### src/rtl/key_unlock_sequencer.sv
// key_unlock_sequencer: serially loads an unlock key, applies it to a key-locked core and sequences the core's reset release.
// Define KEY_PARITY_EN to expect a trailing even-parity bit after the key and to reject the key when that bit mismatches.
module key_unlock_sequencer #(
    parameter int KEY_W        = 8,
    parameter int RST_CYCLES   = 4,
    parameter int LOAD_TIMEOUT = 16
) (
    input  logic             clk,
    input  logic             rst,
    input  logic             load_start,
    input  logic             key_bit,
    input  logic             key_valid,
    output logic             key_ready,
    input  logic             lock_req,
    output logic [KEY_W-1:0] key_out,
    output logic             core_rst,
    output logic             core_run,
    output logic             busy,
    output logic             load_done,
    output logic             err
);
`ifdef KEY_PARITY_EN
    localparam int NB = KEY_W + 1;
`else
    localparam int NB = KEY_W;
`endif
    localparam int TMAX = LOAD_TIMEOUT > RST_CYCLES ? LOAD_TIMEOUT : RST_CYCLES;
    localparam int TW   = $clog2(TMAX + 1);
    localparam int CW   = $clog2(NB + 1);

    typedef enum logic [1:0] {IDLE, LOAD, HOLD_RST, RUN} state_e;

    state_e           state_q, state_d;
    logic [KEY_W-1:0] key_out_q, key_out_d, shadow_q, shadow_d;
    logic [CW-1:0]    bit_cnt_q, bit_cnt_d;
    logic [TW-1:0]    tmr_q, tmr_d;
    logic             load_done_q, load_done_d, err_q, err_d;
    logic             accept;

    assign accept = key_valid && state_q == LOAD;

    always_comb begin
        state_d     = state_q;
        key_out_d   = key_out_q;
        shadow_d    = shadow_q;
        bit_cnt_d   = bit_cnt_q;
        tmr_d       = tmr_q;
        err_d       = err_q;
        load_done_d = 1'b0;
        case (state_q)
            IDLE, RUN: begin
                if (load_start) begin
                    state_d   = LOAD;
                    key_out_d = '0;
                    shadow_d  = '0;
                    bit_cnt_d = '0;
                    tmr_d     = '0;
                    err_d     = 1'b0;
                end
            end
            LOAD: begin
                if (accept) begin
                    shadow_d  = shadow_q | (KEY_W'(key_bit) << bit_cnt_q);
                    bit_cnt_d = bit_cnt_q + CW'(1);
                    tmr_d     = '0;
                    if (bit_cnt_q == CW'(NB - 1)) begin
`ifdef KEY_PARITY_EN
                        // Even parity: the trailing bit must equal the XOR of all key bits.
                        if ((^shadow_q) == key_bit) begin
                            state_d   = HOLD_RST;
                            key_out_d = shadow_q;
                        end else begin
                            state_d = IDLE;
                            err_d   = 1'b1;
                        end
`else
                        state_d   = HOLD_RST;
                        key_out_d = shadow_d;
`endif
                    end
                end else if (tmr_q == TW'(LOAD_TIMEOUT - 1)) begin
                    state_d = IDLE;
                    err_d   = 1'b1;
                end else begin
                    tmr_d = tmr_q + TW'(1);
                end
            end
            HOLD_RST: begin
                if (tmr_q == TW'(RST_CYCLES - 1)) begin
                    state_d     = RUN;
                    tmr_d       = '0;
                    load_done_d = 1'b1;
                end else begin
                    tmr_d = tmr_q + TW'(1);
                end
            end
            default: state_d = IDLE;
        endcase
        // Lock overrides everything decided above, but leaves the error flag alone.
        if (lock_req) begin
            state_d     = IDLE;
            key_out_d   = '0;
            shadow_d    = '0;
            bit_cnt_d   = '0;
            tmr_d       = '0;
            err_d       = err_q;
            load_done_d = 1'b0;
        end
    end

    always_ff @(posedge clk or posedge rst) begin
        if (rst) begin
            state_q     <= IDLE;
            key_out_q   <= '0;
            shadow_q    <= '0;
            bit_cnt_q   <= '0;
            tmr_q       <= '0;
            load_done_q <= 1'b0;
            err_q       <= 1'b0;
        end else begin
            state_q     <= state_d;
            key_out_q   <= key_out_d;
            shadow_q    <= shadow_d;
            bit_cnt_q   <= bit_cnt_d;
            tmr_q       <= tmr_d;
            load_done_q <= load_done_d;
            err_q       <= err_d;
        end
    end

    assign key_ready = state_q == LOAD;
    assign busy      = state_q == LOAD || state_q == HOLD_RST;
    assign core_rst  = state_q != RUN;
    assign core_run  = state_q == RUN;
    assign key_out   = key_out_q;
    assign load_done = load_done_q;
    assign err       = err_q;
endmodule
### config.mk
export PLATFORM = asap7
export DESIGN_NAME = key_unlock_sequencer
export DESIGN_NICKNAME = d
export VERILOG_FILES = /design/src/rtl/key_unlock_sequencer.sv
export SDC_FILE = /design/constraint.sdc
export NUM_CORES = 1
export LEC_CHECK = 0
export BUFFER_PORTS_ARGS = -buffer_cell BUFx3_ASAP7_75t_R
export CAP_MARGIN = 25
export CORE_UTILIZATION = 58
export CORNER = BC
export CTS_CLUSTER_DIAMETER = 30
export CTS_CLUSTER_SIZE = 10
export DETAILED_ROUTE_END_ITERATION = 8
export PLACE_DENSITY = 0.83
export SYNTH_ARGS = -nofsm -noshare
export SYNTH_HDL_FRONTEND = slang
export SYNTH_SLANG_ARGS = --single-unit
### constraint.sdc
# times in ps, capacitances in fF
create_clock -name clk -period 510 [get_ports clk]
set_input_delay 51 -clock clk [delete_from_list [all_inputs] [get_ports clk]]
set_output_delay 51 -clock clk [all_outputs]
set_load 1 [all_outputs]
==> results.tsv <==
stage	metric	value	unit
run_status	run status	finished, final reports clean	
yosys	post-synthesis adder-cell area fraction	0	%
setup_path	crit path DAT	259	ps
placed_design	number of port buffers	19	
clocking	number of hold buffers added after CTS	0	
yosys	area share of and/or/nand/nor cells after synthesis	22.0	%
setup_path	Startpoint Class	register	
clocking	Post-CTS Setup Repair Bufs	0	
route	DRC	0	
power_and_ir_drop	Lkg Pwr	13.6	nW
clocking	CTS tree	done	
clocking	clock buffer depth	2	
job	max-cap violations	0	
timing	Final Hold Vio Count	0	
yosys	mapped cell area	24.5	um^2
route	1st-iter DRT viols	59	
timing	Period minus WS final	237	ps
placed_design	DP HPWL	323	um
grt	largest net degree at the start of global routing	30	
yosys	main combinational cell family by area after synthesis	compound AO/OA/AOI/OAI gates	
yosys	Seq/Total Area, Yosys	44.9	%
setup_path	delay-heaviest family, CP	flip-flops	
die	core footprint	39.9	um^2
clocking	CTS Buf Count	5	
timing	fin crit share	46.4	%
setup_path	CP Capture Type	register	
timing	# setup viols final	0	
timing	setup TNS	0	ps
route	total wire length	420	um
setup_path	cell at the slowest stage of the critical path	DFFASRHQNx1	
die	site row count	23	
yosys	XOR/XNOR share of the synthesized area	0.654	%
clocking	clock slew at reported path FFs	19	ps
die	Top Ports	20	
finish	antenna cell count	0	
placed_design	Cells after DPL	267	
yosys	synth warn	1	
route	Routed Antenna Nets	0	
setup_path	max incr delay on CP	69	ps
finish	Non-Filler Instances	275	
die	DIE WIDTH	8.50	um
power_and_ir_drop	Pwr per Cell Area	8700	nW/um^2
power_and_ir_drop	VDD IR-drop max	2.22	mV
min_path	min-delay worst type	input pin to register	
timing	Fmax achieved	4.22	GHz
route	wire per inst	1.53	um
setup_path	CP cell instances	INVx2, OR3x1, OA211x2, NOR2x1, OAI21x1	
finish	Fillers	208	
die	Die H	8.50	um
finish	final net count	234	
timing	Slew Limit Fails	0	
grt	GRT overflow	0	
route	DRT Pass-1 Iters	3	
yosys	Cells after Synth	182	
setup_path	Worst Setup Path Type	register to register	
clocking	clk root buf	BUFx2	
grt	first-pass GRT wire length	733	um
setup_path	Buf+Inv Stages, Crit Path	1	
die	die area	72.3	um^2
grt	vias in the first global route	1631	
route	Vias	1752	
clocking	clk sinks	29	
timing	Worst-Margin Slew	178	ps
die	initial core utilization	61.4	%
route	vias per inst	6.37	
yosys	post-synthesis compound-gate area fraction	23.7	%
setup_path	required time of the critical path	532	ps
yosys	Mapped Avg Cell Area	0.135	um^2
clocking	CTS-repair resized insts	0	
finish	ratio of cells with drive above 1 in the final layout	22.7	%
timing	final clock skew	2.64	ps
clocking	H-tree Lvls	2	
clocking	Clock Latency Late Sink	36	ps
yosys	Yosys reg bits	29	
setup_path	R2R Setup Slk	273	ps
setup_path	Max Fanout on Critical Path	22	
placed_design	gpl congestion	0.488	
yosys	Synth cell types	28	
grt	Global Route Usage Sum	8.08	%
timing	Max-slew headroom	44.5	%
finish	Layout Area Growth over Synthesis	16.4	%
timing	RSZ-0062 raised after global routing	false	
metrics by stage:
step           setup slack [ps]  instance area (um^2)  power (W)  hold slack [ps]  utilization [%]
2_1_floorplan               319                  25.7   0.000190             36.9                -
3_3_place_gp                286                  27.9   0.000198             38.0             70.0
3_5_place_dp                278                  27.9   0.000201             38.4             70.0
4_1_cts                     275                  28.5   0.000248             32.8             71.5
5_1_grt                     265                  28.5   0.000258             31.2             71.5
6_report                    273                  28.5   0.000248             33.2             71.5
path summary, 6_finish.rpt:
| kind | to | start | cells after the start |
|---|---|---|---|
| max | key_out[4] | state_q[1] | 5 |
| min | bit_cnt_q[3] | key_valid | 2 |
| max reg2reg | key_out[4] | state_q[1] | 5 |
| min reg2reg | key_out[2] | key_out[2] | 1 |
| max in group asynchronous | shadow_q[1] | rst | 2 |
| min in group asynchronous | load_done | rst | 2 |
cell usage in the layout, fill, tap and decap left out, types with 2 or more instances in the layout:
master | Yosys | final
AND2x2 | 2 | 2
AND3x1 | 3 | 3
AND4x1 | 6 | 6
AO21x1 | 23 | 23
AO32x1 | 3 | 3
AOI21x1 | 2 | 2
BUFx2 | 1 | 8
BUFx3 | 5 | 19
DFFASRHQNx1 | 29 | 29
INVx1 | 27 | 27
NAND2x1 | 7 | 7
NOR2x1 | 11 | 11
OA21x2 | 11 | 11
OAI21x1 | 13 | 13
OR2x2 | 4 | 4
OR3x1 | 16 | 16
OR4x1 | 7 | 7
TIEHIx1 | 1 | 29
cells in the mapped netlist, drive strengths merged:
cell type  instances  area (um^2)
AND2               3        0.321
AND3               3        0.262
AND4               6        0.612
AO21              23         2.01
AO32               3        0.350
AOI21              2        0.233
AOI211             1        0.175
BUF                8        0.802
DFFASRHQN         29         11.0
INV               29         1.31
NAND2              7        0.612
NOR2              12         1.11
OA21              11         1.12
OA211              1        0.117
OA22               1        0.146
OA33               1        0.146
OAI21             13         1.52
OR2                4        0.350
OR3               16         1.40
OR4                7        0.714
TIEHI              1       0.0437
XOR2               1        0.160
final cells by class:
class | count | area [um^2] | share of cell area (%)
Multi-Input combinational cell | 115 | 11.4 | 39.8
Sequential cell | 29 | 11.0 | 38.5
Tie cell | 29 | 1.27 | 4.45
Clock buffer | 8 | 0.583 | 2.04
Inverter | 29 | 1.31 | 4.60
Timing Repair Buffer | 19 | 1.66 | 5.83
Tap cell | 46 | 1.34 | 4.70
cell families after synthesis:
kind of cell / Yosys count
other: 1
DFF: 29
xor gates and xnor gates: 1
AOI/OAI and AO/OA: 56
and+or+nand+nor: 58
buffers and inverters: 37
worst register-to-register path: cells and delay by family (launching register included):
kind	cells	stage delay [ps]
AOI/OAI and AO/OA	2	63
and+or+nand+nor	2	69
DFF	1	69
buffers and inverters	1	22
per-layer routing:
layer	vias up	global-route usage, %	share of wire, %	wire [um]
M6	0	0	0	0
M3	118	15.7	50	209
M4	19	3.16	10	43
M7	-	0	0	0
M1	683	-	-	-
M2	932	18.3	37	155
M5	0	2.50	2.9	12
registers in the layout (all words and copies together) (netlist names):
register   flops
key_out        8
shadow_q       8
tmr_q          5
bit_cnt_q      4
state_q        2
err            1
load_done      1
report_power, final:
group	internal [W]	total, W	switching (W)
logic	0.0000522	0.000119	0.0000669
registers	0.0000652	0.0000809	0.0000157
clock network	0.0000206	0.0000480	0.0000275
total	0.000138	0.000248	0.000110
Power figures use the tool's default switching activity.
